File: config.mk
export PLATFORM = asap7
export DESIGN_NAME = vec3_serializer_flat
export DESIGN_NICKNAME = d
export VERILOG_FILES = /design/src/rtl/vec3_serializer_if.sv /design/src/rtl/vec3_serializer.sv /design/src/flat_wrapper.sv
export SDC_FILE = /design/constraint.sdc
export NUM_CORES = 1
export LEC_CHECK = 0
export ABC_AREA = 1
export ABC_CLOCK_PERIOD_IN_PS = 270
export BUFFER_PORTS_ARGS = -buffer_cell BUFx2_ASAP7_75t_R
export CAP_MARGIN = 20
export CORE_ASPECT_RATIO = 1.75
export CORE_MARGIN = 2.5
export CORE_UTILIZATION = 40
export CORNER = BC
export CTS_BUF_LIST = BUFx2_ASAP7_75t_R BUFx4_ASAP7_75t_R BUFx8_ASAP7_75t_R
export DETAILED_ROUTE_END_ITERATION = 6
export PLACE_DENSITY = 0.69
export SYNTH_ARGS = -nofsm -noshare
export SYNTH_HDL_FRONTEND = slang
export SYNTH_SLANG_ARGS = --single-unit
File: constraint.sdc
# times in ps, capacitances in fF
create_clock -name clock -period 270 [get_ports clock]
set_input_delay 13.5 -clock clock [delete_from_list [all_inputs] [get_ports clock]]
set_output_delay 13.5 -clock clock [all_outputs]
set_load 1 [all_outputs]
File: src/rtl/vec3_serializer_if.sv
// Handshake bundle between an upstream first-word-fall-through vec3 FIFO
// and a downstream scalar FIFO, as seen by the vec3 serializer.
interface vec3_serializer_if #(
   parameter int D_BITS = 32
);
   logic [D_BITS-1:0] in_dout [2:0];
   logic              in_empty;
   logic              in_rd_en;
   logic [D_BITS-1:0] out_din;
   logic              out_last;
   logic              out_full;
   logic              out_wr_en;

   modport master (
      input  in_dout, in_empty, out_full,
      output in_rd_en, out_din, out_last, out_wr_en
   );

   modport slave (
      output in_dout, in_empty, out_full,
      input  in_rd_en, out_din, out_last, out_wr_en
   );
endinterface

File: src/rtl/vec3_serializer.sv
// Pops vec3 words from an upstream FIFO and writes them as three scalar
// components (x[0], x[1], x[2]), flagging the final component of each frame.
module vec3_serializer #(
   parameter int D_BITS    = 32,
   parameter int FRAME_LEN = 16,
   parameter int CNT_BITS  = (FRAME_LEN > 1) ? $clog2(FRAME_LEN) : 1
) (
   input  logic                clock,
   input  logic                reset,
   vec3_serializer_if.master   bus,
   output logic [CNT_BITS-1:0] vec_idx,
   output logic                busy
);

   typedef enum logic {
      s_idle,
      s_emit
   } state_t;

   localparam logic [CNT_BITS-1:0] LAST_IDX = CNT_BITS'(FRAME_LEN - 1);

   state_t              state;
   state_t              state_next;
   logic [D_BITS-1:0]   hold [3];
   logic [1:0]          comp;
   logic [1:0]          comp_next;
   logic [CNT_BITS-1:0] vec_idx_next;
   logic                load;

   // Next-state logic; a new vector is loaded on the same cycle as the write
   // of component 2 so a sustained stream runs without bubbles.
   always_comb begin
      state_next   = state;
      comp_next    = comp;
      vec_idx_next = vec_idx;
      load         = 1'b0;
      case (state)
         s_idle: begin
            if (!bus.in_empty) begin
               load       = 1'b1;
               comp_next  = 2'd0;
               state_next = s_emit;
            end
         end
         s_emit: begin
            if (!bus.out_full) begin
               if (comp != 2'd2) begin
                  comp_next = comp + 2'd1;
               end else begin
                  vec_idx_next = (vec_idx == LAST_IDX) ? '0 : vec_idx + 1'b1;
                  comp_next    = 2'd0;
                  if (!bus.in_empty) begin
                     load = 1'b1;
                  end else begin
                     state_next = s_idle;
                  end
               end
            end
         end
         default: state_next = s_idle;
      endcase
   end

   always_ff @(posedge clock) begin
      if (reset) begin
         state   <= s_idle;
         comp    <= 2'd0;
         vec_idx <= '0;
         for (int k = 0; k < 3; k++) begin
            hold[k] <= '0;
         end
      end else begin
         state   <= state_next;
         comp    <= comp_next;
         vec_idx <= vec_idx_next;
         if (load) begin
            for (int k = 0; k < 3; k++) begin
               hold[k] <= bus.in_dout[k];
            end
         end
      end
   end

   // Outputs come straight from registers so they stay stable through a stall.
   always_comb begin
      case (comp)
         2'd0:    bus.out_din = hold[0];
         2'd1:    bus.out_din = hold[1];
         default: bus.out_din = hold[2];
      endcase
      bus.out_last  = (comp == 2'd2) && (vec_idx == LAST_IDX);
      bus.out_wr_en = (state == s_emit) && !bus.out_full;
      bus.in_rd_en  = load;
      busy          = (state == s_emit);
   end

endmodule

File: src/flat_wrapper.sv
// flat-port wrapper written by rule: the top's interface ports become plain ports
module vec3_serializer_flat 
#(
   parameter int D_BITS    = 32,
   parameter int FRAME_LEN = 16,
   parameter int CNT_BITS  = (FRAME_LEN > 1) ? $clog2(FRAME_LEN) : 1
)
  (clock, reset, vec_idx, busy, bus_in_dout, bus_in_empty, bus_out_full, bus_in_rd_en, bus_out_din, bus_out_last, bus_out_wr_en);
  vec3_serializer_if #(.D_BITS(D_BITS)) bus_i ();
  input  logic clock;
  input  logic reset;
  output logic [CNT_BITS-1:0] vec_idx;
  output logic busy;
  input wire logic [$bits(bus_i.in_dout)-1:0] bus_in_dout;
  input wire logic [$bits(bus_i.in_empty)-1:0] bus_in_empty;
  input wire logic [$bits(bus_i.out_full)-1:0] bus_out_full;
  output wire logic [$bits(bus_i.in_rd_en)-1:0] bus_in_rd_en;
  output wire logic [$bits(bus_i.out_din)-1:0] bus_out_din;
  output wire logic [$bits(bus_i.out_last)-1:0] bus_out_last;
  output wire logic [$bits(bus_i.out_wr_en)-1:0] bus_out_wr_en;
  assign bus_i.in_dout = {>>{bus_in_dout}};
  assign bus_i.in_empty = bus_in_empty;
  assign bus_i.out_full = bus_out_full;
  assign bus_in_rd_en = bus_i.in_rd_en;
  assign bus_out_din = bus_i.out_din;
  assign bus_out_last = bus_i.out_last;
  assign bus_out_wr_en = bus_i.out_wr_en;
  vec3_serializer #(.D_BITS(D_BITS), .FRAME_LEN(FRAME_LEN), .CNT_BITS(CNT_BITS)) u_core (.clock(clock), .reset(reset), .bus(bus_i), .vec_idx(vec_idx), .busy(busy));
endmodule
### Word level (Yosys, flattened, before mapping)

Memories as Yosys holds them, arrays and structs flattened.
Cells that the tools add are included.

* add/subtract/negate cells: 2
* equal/unequal tests: 6
* multiplexer cells: 21
* bitwise operators: 6
* reductions and logical operators: 6

Operators by type and width (count)
* two-way mux 32 bit: 3
* one-hot mux 32 bit (2 select lines): 1
* two-way mux 1 bit: 10
* two-way mux 2 bit: 3
* inequality test 2 bit (second input constant): 3
* adder 4 x 1 -> 4 bit (second input constant): 1
* == test 4 bit (second input constant): 1
* two-way mux 4 bit: 1
* one-hot mux 1 bit (2 select lines): 2
* one-hot mux 2 bit (2 select lines): 1
* NOT 1 bit: 3
* OR 1 bit: 3
* AND reduction 3 bit: 1
* adder 2 x 1 -> 2 bit (second input constant): 1
* == test 2 x 1 -> 1 bit (second input constant): 1
* == test 2 bit (second input constant): 1
* logical AND 1 bit: 2
* logical NOT 2 bit: 1
* AND reduction 2 bit: 1
* logical NOT 1 bit: 1

* bits in registers: 7
* memory bits (writable): 96
* bits of input ports: 100
* word-level logic and storage cells: 45
* memories: 1

Memories
* u_core.hold: words 3, bits a word 32, rd ports 3, clocked after memory_dff 0, write ports 3, RTL line vec3_serializer.sv:24 `logic [D_BITS-1:0] hold [3];`

### Depth between registers and ports, before layout

Gate-level depths: netlist of the first run.

* word-level depth: 8
* mapped depth: 8

### Worst setup path before layout of the first run

OpenSTA, ideal clock, no wires.

* path type: reg2reg
* start point: reg u_core.comp[1]
* end point: mem u_core.hold[0][29]
* setup time: 15.4 ps
* arrival time: 161.7 ps
* required time: 254.6 ps
* path slack: 92.9 ps
* stages on the path, launching flop included: 9
* buffers on the path: 2
* period minus slack after synthesis: 177.1 ps
* cells stage by stage: DFFHQNx1 -> INVx2 -> NAND2x2 -> OAI21x1 -> AOI21x1 -> BUFx6f -> BUFx6f -> NAND2x1 -> NAND2x1

RTL lines
* from (decl): RTL line vec3_serializer.sv:25 `logic [1:0] comp;`
* from (signal assigned): RTL line vec3_serializer.sv:74 `comp <= comp_next;`
* to (decl): RTL line vec3_serializer.sv:24

### Worst setup path after layout of the first run

* start point: reg u_core.comp[1]
* end point: out bus_in_rd_en

* word-level cells in the longest chain between the ends: 4

RTL lines
* inequality test 2 bit: RTL line vec3_serializer.sv:47 `if (comp != 2'd2) begin`
* two-way mux 1 bit: RTL line vec3_serializer.sv:47
* two-way mux 1 bit: RTL line vec3_serializer.sv:46 `if (!bus.out_full) begin`
* one-hot mux 1 bit (2 select lines): RTL line vec3_serializer.sv:37 `case (state)`
* to (decl): RTL line flat_wrapper.sv:17 `output wire logic [$bits(bus_i.in_rd_en)-1:0] bus_in_rd_en;`

No other way between the ends.

==> results of run 1 <==
-- flip-flops by register name, summed over array words and instances (netlist names) --
name / flops
u_core.comp: 2
u_core.vec_idx: 4
u_core.busy: 1
u_core.hold: 96
-- critical path, stage by stage (launching register included) --
cell      delay, ps
DFFHQNx1         50
INVx3            21
NAND3x1          16
AOI21x1          27
BUFx24           34
BUFx2            25
-- cell usage after synthesis (all sizes together) --
cell,instances,share of area
OA21,1,0.0013
AOI211,1,0.0022
NOR2,7,0.0076
AO21,33,0.036
AND2,3,0.0033
NAND3,97,0.19
NAND2,194,0.21
AOI221,2,0.0051
DFFHQN,103,0.37
OAI21,3,0.0043
BUF,41,0.043
AOI21,6,0.0087
AO22,32,0.052
INV,109,0.060
-- logic make-up after synthesis --
logic type | Yosys count | share of synthesized area
and+or+nand+nor | 301 | 0.4151
buffers and inverters | 150 | 0.1029
DFF | 103 | 0.3726
AOI/OAI and AO/OA | 78 | 0.1094
-- cell usage in the layout, fill, tap and decap left out --
cell type    n
BUFx8        5
BUFx3        9
NAND3x1     97
BUFx6f       8
AND2x2       3
AOI211x1     1
NAND2x1    193
NAND2x2      1
INVx3        3
INVx1      107
BUFx24       1
BUFx4        9
OA21x2       1
AOI21x1      6
BUFx2      398
AO21x1      33
AO22x1      32
NOR2x1       7
DFFHQNx1   103
AOI221x1     2
INVx2        1
OAI21x1      3
-- timing repair --
| item | in CTS | in global routing |
|---|---|---|
| resized for setup | 0 | 1 |
| hold buffers | 181 | 78 |
| endpoints found under the setup margin | 0 | 1 |
| hold endpoints to repair | 101 | 41 |
-- worst max path at each step --
stage                   startpoint            endpoint  slack [ps]  cells after the start
global route        u_core.comp[1]        bus_in_rd_en           3                      5
finish              u_core.comp[1]        bus_in_rd_en          20                      5
detailed placement  u_core.comp[1]  u_core.hold[0][46]          54                      8
floorplan           u_core.comp[1]  u_core.hold[0][29]          93                      8
CTS                 u_core.comp[1]        bus_in_rd_en          14                      5
global placement    u_core.comp[1]  u_core.hold[0][44]          58                      8
-- cell type report --
| type | instances | share of cell area |
|---|---|---|
| well taps | 136 | 0.03465 |
| inverters | 109 | 0.04217 |
| clock inverters | 2 | 0.001147 |
| flip-flops and latches | 103 | 0.2625 |
| repair buffers | 416 | 0.2744 |
| multi-input cells | 379 | 0.3695 |
| clock buffers | 14 | 0.01567 |
-- through the flow --
step | total power [mW] | hold slack (ps) | setup slack, ps | util | area [um^2]
5_1_grt | 1.371 | -0.2637 | 2.519 | 0.5830 | 114.4
3_5_place_dp | 0.9187 | 26.49 | 54.28 | 0.4769 | 93.62
2_1_floorplan | 0.8399 | 9.432 | 92.93 | - | 80.61
4_1_cts | 1.312 | -23.86 | 13.74 | 0.5539 | 108.7
3_3_place_gp | 0.9175 | 26.03 | 57.73 | 0.4769 | 93.62
6_report | 1.333 | 1.778 | 19.62 | 0.5830 | 114.4
-- per-layer routing --
metal | vias up | global-route usage
M6 | 0 | 0
M2 | 3331 | 0.1136
M4 | 92 | 0.02922
M7 | - | 0
M1 | 2733 | -
M3 | 247 | 0.1232
M5 | 0 | 0.03587
-- power breakdown --
| group | internal (mW) | switching, mW | total (mW) | leakage (nW) |
|---|---|---|---|---|
| combinational | 0.165 | 0.181 | 0.346 | 52.6 |
| clock | 0.166 | 0.192 | 0.358 | 1.53 |
| sequential | 0.617 | 0.0114 | 0.629 | 16.8 |
| total | 0.948 | 0.385 | 1.33 | 70.9 |
==> flow_summary.toml, run 1 <==
[drt]
wl_m3_um = 1013
vias = 6403
top_layer = "M5"
m2_length_um = 680
viasPerCell = 5.525
drt_iter0_markers = 95
antenna_left = 0
wire_per_inst_um = 1.737
route.detailed.drc = 0
dr_wl_m4_um = 178
first_pass_iters = 3
routed_wl_um = 2013

[sta]
tns_ps = 0
final.min_clock_period_ps = 250.4
post-route-period-util = 0.9273
rsz0062_at_grt = "false"
final_max_slew_viol_count = 0
tightestPinTransition_ps = 98.92
final_hold_viol_count = 0
finClkSkew_ps = 3.726
relSlewSlack = 0.6909
final-setup-viol-count = 0
max_freq_mhz = 3994

[critical_path]
path_max_fanout = 46
arrival_ps = 237
critPathRequiredTime_ps = 257
endpoint_kind = "output port"
r2r.worst_path.cells = 7
r2r_setup_slack_ps = 48
r2r-start = "u_core.comp[1]"
crit_type = "reg2out"
start_kind = "register"
r2r-end = "u_core.hold[0][81]"

[final_layout]
multi_input_area_um2 = 42.28
final_net_count = 1118
layout.cells.non_filler = 1159
diodes = 0
regArea_um2 = 30.03
layout-drive-gt1-share = 0.4291
area.growth.synth_to_final_pct = 41.96
fillCellCount = 954

[clock_tree]
htreeDepth = 3
cts_tree = "built"
clk_pin_slew_ps = 23
postCtsSetupRepairBufs = 0
clk_latency_ps = 50
clk_path_buf_depth = 2
cts_root_buf = "BUFx4"
cts_buffers = 9
clock_sinks = 103

[die]
die_x_um = 15.73
fp.dieArea_um2 = 374.1
core_um2 = 196.3
rows = 68
start_util = 0.4107
ios = 140
fp.dieH_um = 23.78

[yosys]
synth_warnings = 1
yosysSeqAreaShare = 0.3726
avgSynthCellArea_um2 = 0.1276
yosys_register_bits = 103
syn_area_um2 = 80.61
synth.distinct_cells = 18
netlist_instances = 632
syn-num-nets = 732

[hold_path]
hold_depth = 5
hp-class = "in2reg"
min_to = "u_core.hold[0][72]"
hold_start = "bus_in_dout[72]"

[global_routing]
grt_pass1_wl_um = 2984
grt.total_usage = 0.06164
grt_overflow_total = 0
grt_pass1_vias = 6039
grt_max_degree = 47

[placement]
gp_congestion = 0.5439
place_inst = 884
hpwl_um = 1348
io_buffer_count = 139

[run_status]
outcome = "finished, final reports clean"

[power_and_ir_drop]
power_density_mw_per_mm2 = 11650
vdd_drop_max_mv = 5.261
p_leak_nw = 70.90

[job]
max-cap-violations = 0
Note: power is estimated with default switching activity, not from simulation.
==> run 2, diff against run 1 <==
Settings changed: ABC_AREA 1 to not set, PLACE_DENSITY 0.69 to 0.71.
==> run 2 against run 1 <==
  * Area after synthesis is 21% lower
  * Combinational power fell by 9.5%
  * Register-to-register slack worse by 2 ps
  * Largest power group unchanged
  * Sequential cell count unchanged
  * Count of clock-buffer cells in the layout decreased by 3
  * Final cell count down 13%
  * Fmax is 5.3% higher
  * Worst hold slack better by 2.3 ps
==> flow_summary.toml, run 2 <==
[critical_path]
r2r-end = "u_core.hold[0][87]"
start_kind = "register"
arrival_ps = 224
critPathRequiredTime_ps = 257
r2r.worst_path.cells = 5
r2r-start = "u_core.busy"
path_max_fanout = 33
endpoint_kind = "output port"
crit_type = "reg2out"
r2r_setup_slack_ps = 46

[hold_path]
hold_start = "bus_out_full"
hold_depth = 3
min_to = "u_core.comp[0]"
hp-class = "in2reg"

[clock_tree]
ctsResizeCount = 0
cts_buffers = 9
clk_path_buf_depth = 2
clk_latency_ps = 49
clock_sinks = 103
cts_tree = "built"
htreeDepth = 3
cts_root_buf = "BUFx4"
clk_pin_slew_ps = 23

[drt]
antenna_left = 0
vias = 5937
routed_wl_um = 1856
viasPerCell = 5.884
wire_per_inst_um = 1.839
drt_iter0_markers = 147
route.detailed.drc = 0
first_pass_iters = 4

[global_routing]
grt_max_degree = 58
grt.total_usage = 0.06304
grt_pass1_wl_um = 2536
grt_overflow_total = 0
grt_pass1_vias = 5320

[placement]
detailed_place.area_um2 = 74.75
place_inst = 701
place_ws_ps = 70.39
io_buffer_count = 139
gp_congestion = 0.5552
hpwl_um = 1180

[power_and_ir_drop]
p_switching_uw = 344.4
vdd_drop_max_mv = 3.792
power_mw = 1.282
power_density_mw_per_mm2 = 13100
p_sw_frac = 0.2687
p_int_uw = 937.1
clkPwrFrac = 0.263
seq_power_share = 0.493
pwr-share-comb = 0.244
p_leak_nw = 56.22

[final_layout]
area.growth.synth_to_final_pct = 54.31
final_common_cell = "BUFx2"
final_cell_mix = "BUFx2 (431), INVx1 (107), DFFHQNx1 (102)"
layout-drive-gt1-share = 0.6052
largest_registers = "u_core.hold (96), u_core.vec_idx (4), u_core.comp (2)"
postLayoutCoreUtil = 0.6389
layout.cells.non_filler = 1009
largest_reg_flops = 96
final_net_count = 984
fillCellCount = 687
final_area_um2 = 97.80
top_register = "u_core.hold"
diodes = 0

[yosys]
async_flop_share = 0
yosys-top-cells-area = "DFFHQNx1 (47%), AO22x1 (12%), AO22x2 (9.2%)"
yosys_register_bits = 103
synth_warnings = 1
avgSynthCellArea_um2 = 0.1351
synthFlopType = "DFFHQNx1"
synth.distinct_cells = 24
netlist_instances = 469
syn_area_um2 = 63.38
netlist.area_leader.share = 0.4739
yosys-top-cells-count = "INVx1 (107), DFFHQNx1 (103), AO22x1 (56)"
yosysTopAreaCell = "DFFHQNx1"
syn-num-nets = 569
synth.most_common_cell = "INVx1"
yosysSeqAreaShare = 0.4739

[die]
die_x_um = 14.52
core_um2 = 153.1
fp.dieH_um = 21.65
fp.dieArea_um2 = 314.3
ios = 140
start_util = 0.4140
rows = 60

[sta]
setup_ws_ps = 32.32
relSlewSlack = 0.6571
tns_ps = 0
final_hold_viol_count = 0
final_max_slew_viol_count = 0
hold_ws_ps = 4.109
post-route-period-util = 0.8803
final-setup-viol-count = 0
finClkSkew_ps = 3.384
tightestPinTransition_ps = 109.7
final.min_clock_period_ps = 237.7
rsz0062_at_grt = "false"
max_freq_mhz = 4207

[job]
max-cap-violations = 0

[run_status]
outcome = "finished, final reports clean"
[run 2: cell count changes in the layout (fill, tap and decap cells not counted), moves of 4 or more]
cell and change:
AOI21x1 -6, BUFx6f -7, NAND2x1 -157, OA211x2 +33
OR3x1 +4, AO22x1 +24, NAND3x1 -97, AND3x1 +4
NOR2x1 -5, BUFx2 +33, AO22x2 +40
[run 2: worst max-delay path: stages, from the launching register on]
cell and delay, ps:
DFFHQNx2 50, BUFx3 34, NAND2x1 22, OA211x2 23
AO21x1 12, BUFx2 15
[run 2: kinds of logic after synthesis]
kind of cell,count (synthesis),synth area share
XOR/XNOR,1,0.002530
buffers and inverters,143,0.1226
flip-flops,103,0.4739
AND/OR/NAND/NOR,55,0.07890
AO/OA/AOI/OAI,167,0.3221
[run 2: area by class of cell]
class / instances / area, um^2 / area share
tap: 120 / 3.499 / 0.03578
timing repair buffer: 439 / 32.18 / 0.3290
multi-input combinational: 223 / 25.57 / 0.2615
clock inverter: 5 / 0.4957 / 0.005069
sequential: 103 / 30.05 / 0.3072
clock buffer: 11 / 1.268 / 0.01297
inverter: 108 / 4.739 / 0.04845
[run 2: timing repair]
action	CTS	global route
hold buffers	144	148
setup buffers	0	0
endpoints found under the hold margin	102	50
[run 2: power groups by stage]
stage	sequential [mW]	clock (mW)	combinational, mW
after global routing	0.633	0.354	0.327
after CTS	0.631	0.338	0.260
after detailed placement	0.653	0	0.212
final	0.631	0.337	0.313
after global placement	0.653	0	0.210
after floorplan	0.652	0	0.149
[run 2: how the worst max path moves through the flow]
stage	start	end	slack, ps	cells past startpoint
floorplan	u_core.comp[1]	u_core.hold[0][29]	94	7
global placement	u_core.busy	u_core.hold[0][27]	74	4
detailed placement	u_core.busy	u_core.hold[0][86]	70	4
CTS	u_core.comp[0]	bus_out_din[11]	39	5
global route	u_core.comp[0]	bus_out_din[12]	28	5
finish	u_core.comp[0]	bus_out_din[12]	32	5
[run 2: per-layer routing]
metal | GRT usage | routed length (um) | vias to the layer above
M1 | - | - | 2412
M2 | 0.1060 | 566 | 3073
M3 | 0.1280 | 953 | 333
M4 | 0.03040 | 168 | 119
M5 | 0.04543 | 167 | 0
M6 | 0 | 0 | 0
M7 | 0 | 0 | -
==> run 3, diff against run 2 <==
--- a/config.mk
+++ b/config.mk
@@ -11,3 +11,3 @@
 export CORE_ASPECT_RATIO = 1.75
-export CORE_MARGIN = 2.5
+export CORE_MARGIN = 0.5
 export CORE_UTILIZATION = 40
@@ -16,2 +16,3 @@
 export DETAILED_ROUTE_END_ITERATION = 6
+export GPL_TIMING_DRIVEN = 0
 export PLACE_DENSITY = 0.71
--- a/constraint.sdc
+++ b/constraint.sdc
@@ -4,2 +4,2 @@
 set_output_delay 13.5 -clock clock [all_outputs]
-set_load 1 [all_outputs]
+set_load 5 [all_outputs]
==> run 3 against run 2 <==
  * First-iteration DRC count decreased by 42%
  * Clock skew increased by 0.46 ps
  * Clock power is 6.8% lower
  * Sequential share of layout area decreased by 0.59 points
  * Sequential power about the same
  * Final cell count increased by 2.5%
  * Fmax fell by 6.6%
  * Design area increased by 1.9%
  * Critical path type unchanged
  * Largest cell class unchanged
  * Largest power group unchanged
==> flow_summary.toml, run 3 (same netlist as run 2, synthesis figures left out) <==
[run_status]
outcome = "finished, final reports clean"

[critical_path]
start_kind = "register"
path_max_fanout = 10
r2r.worst_path.cells = 8
r2r-start = "u_core.comp[1]"
r2r-end = "u_core.hold[0][67]"
critPathRequiredTime_ps = 257
endpoint_kind = "output port"
crit_type = "reg2out"
r2r_setup_slack_ps = 61
arrival_ps = 241

[drt]
viasPerCell = 5.922
wire_per_inst_um = 1.700
drt_iter0_markers = 85
antenna_left = 0
route.detailed.drc = 0
first_pass_iters = 3
routed_wl_um = 1758
vias = 6123

[placement]
place_ws_ps = 69.22
hpwl_um = 1116
io_buffer_count = 139
gp_congestion = 0.5329

[sta]
tns_ps = 0
relSlewSlack = 0.8614
max_freq_mhz = 3929
setup_ws_ps = 15.45
rsz0062_at_grt = "false"
final-setup-viol-count = 0
post-route-period-util = 0.9428
final.min_clock_period_ps = 254.5
final_max_slew_viol_count = 0
tightestPinTransition_ps = 44.35
finClkSkew_ps = 3.839
final_hold_viol_count = 0

[die]
rows = 61
fp.dieArea_um2 = 185.6
die_x_um = 10.52
fp.dieH_um = 17.65
start_util = 0.4072
ios = 140
core_um2 = 155.6

[clock_tree]
cts_root_buf = "BUFx4"
ctsResizeCount = 0
cts_buffers = 9
clk_pin_slew_ps = 24
clk_path_buf_depth = 2
cts_hold_buffers = 150
htreeDepth = 3
postCtsSetupRepairBufs = 0
cts_tree = "built"
clk_latency_ps = 50
clock_sinks = 103

[final_layout]
final_common_cell = "BUFx2"
largest_registers = "u_core.hold (96), u_core.vec_idx (4), u_core.comp (2)"
largest_reg_flops = 96
layout-drive-gt1-share = 0.6140
final_cell_mix = "BUFx2 (453), INVx1 (107), DFFHQNx1 (103)"
postLayoutCoreUtil = 0.6405
diodes = 0
final_net_count = 1008
area.growth.synth_to_final_pct = 57.28
top_register = "u_core.hold"

[power_and_ir_drop]
vdd_drop_max_mv = 4.404
p_leak_nw = 57.72
power_density_mw_per_mm2 = 13080

[job]
max-cap-violations = 0

[hold_path]
hold_depth = 4
hold_start = "bus_in_dout[85]"
min_to = "u_core.hold[0][85]"
hp-class = "in2reg"

[global_routing]
grt_max_degree = 17
grt_overflow_total = 0
grt_pass1_vias = 5562
grt_pass1_wl_um = 2487
grt.total_usage = 0.1064
==> run 3: area by class of cell <==
type / instances / area (um^2)
Multi-Input combinational cell: 223 / 25.57
Fill cell: 744 / 55.96
Clock buffer: 11 / 1.166
Timing Repair Buffer: 428 / 31.20
Inverter: 108 / 4.739
Clock inverter: 4 / 0.3791
Buffer: 35 / 3.033
Tap cell: 122 / 3.558
Sequential cell: 103 / 30.03
==> run 3: how the worst max path moves through the flow <==
stage	slack, ps	to	depth (start not counted)	startpoint
floorplan	91	u_core.hold[0][29]	7	u_core.comp[1]
global placement	71	u_core.hold[0][64]	7	u_core.comp[1]
detailed placement	69	bus_out_din[15]	6	u_core.comp[0]
CTS	13	bus_out_din[15]	6	u_core.comp[0]
global route	4	bus_out_din[15]	6	u_core.comp[0]
finish	15	bus_out_din[15]	6	u_core.comp[0]
==> run 3: power by group <==
group | switching, mW | internal (mW)
clock network | 0.201 | 0.113
registers | 0.0161 | 0.615
logic | 0.157 | 0.201
==> run 3: critical path: stages, from the launching register on <==
cell	delay, ps
DFFHQNx1	51
BUFx2	32
BUFx2	34
NAND2x1	9
OA211x2	26
AO21x1	16
BUFx2	19
==> run 3: metal layers <==
| metal | part of all wire | vias up | global-route usage | routed length, um |
|---|---|---|---|---|
| M4 | 0.067 | 133 | 0.02271 | 117 |
| M2 | 0.31 | 3164 | 0.1965 | 545 |
| M5 | 0.057 | 2 | 0.04654 | 100 |
| M6 | 0 | 0 | 0 | 0 |
| M7 | 0 | - | 0 | 0 |
| M3 | 0.57 | 365 | 0.2467 | 994 |
| M1 | - | 2459 | - | - |
==> run 3: metrics by stage <==
step | instance area [um^2] | instances | total power [mW] | hold slack (ps)
after detailed placement | 77.07 | 730 | 0.9121 | 29.47
after floorplan | 63.38 | 469 | 0.8346 | 9.820
final | 99.68 | 1034 | 1.303 | 1.163
after global placement | 77.07 | 730 | 0.9094 | 29.15
after global routing | 99.68 | 1034 | 1.332 | 0.1037
after CTS | 89.55 | 895 | 1.252 | -24.92
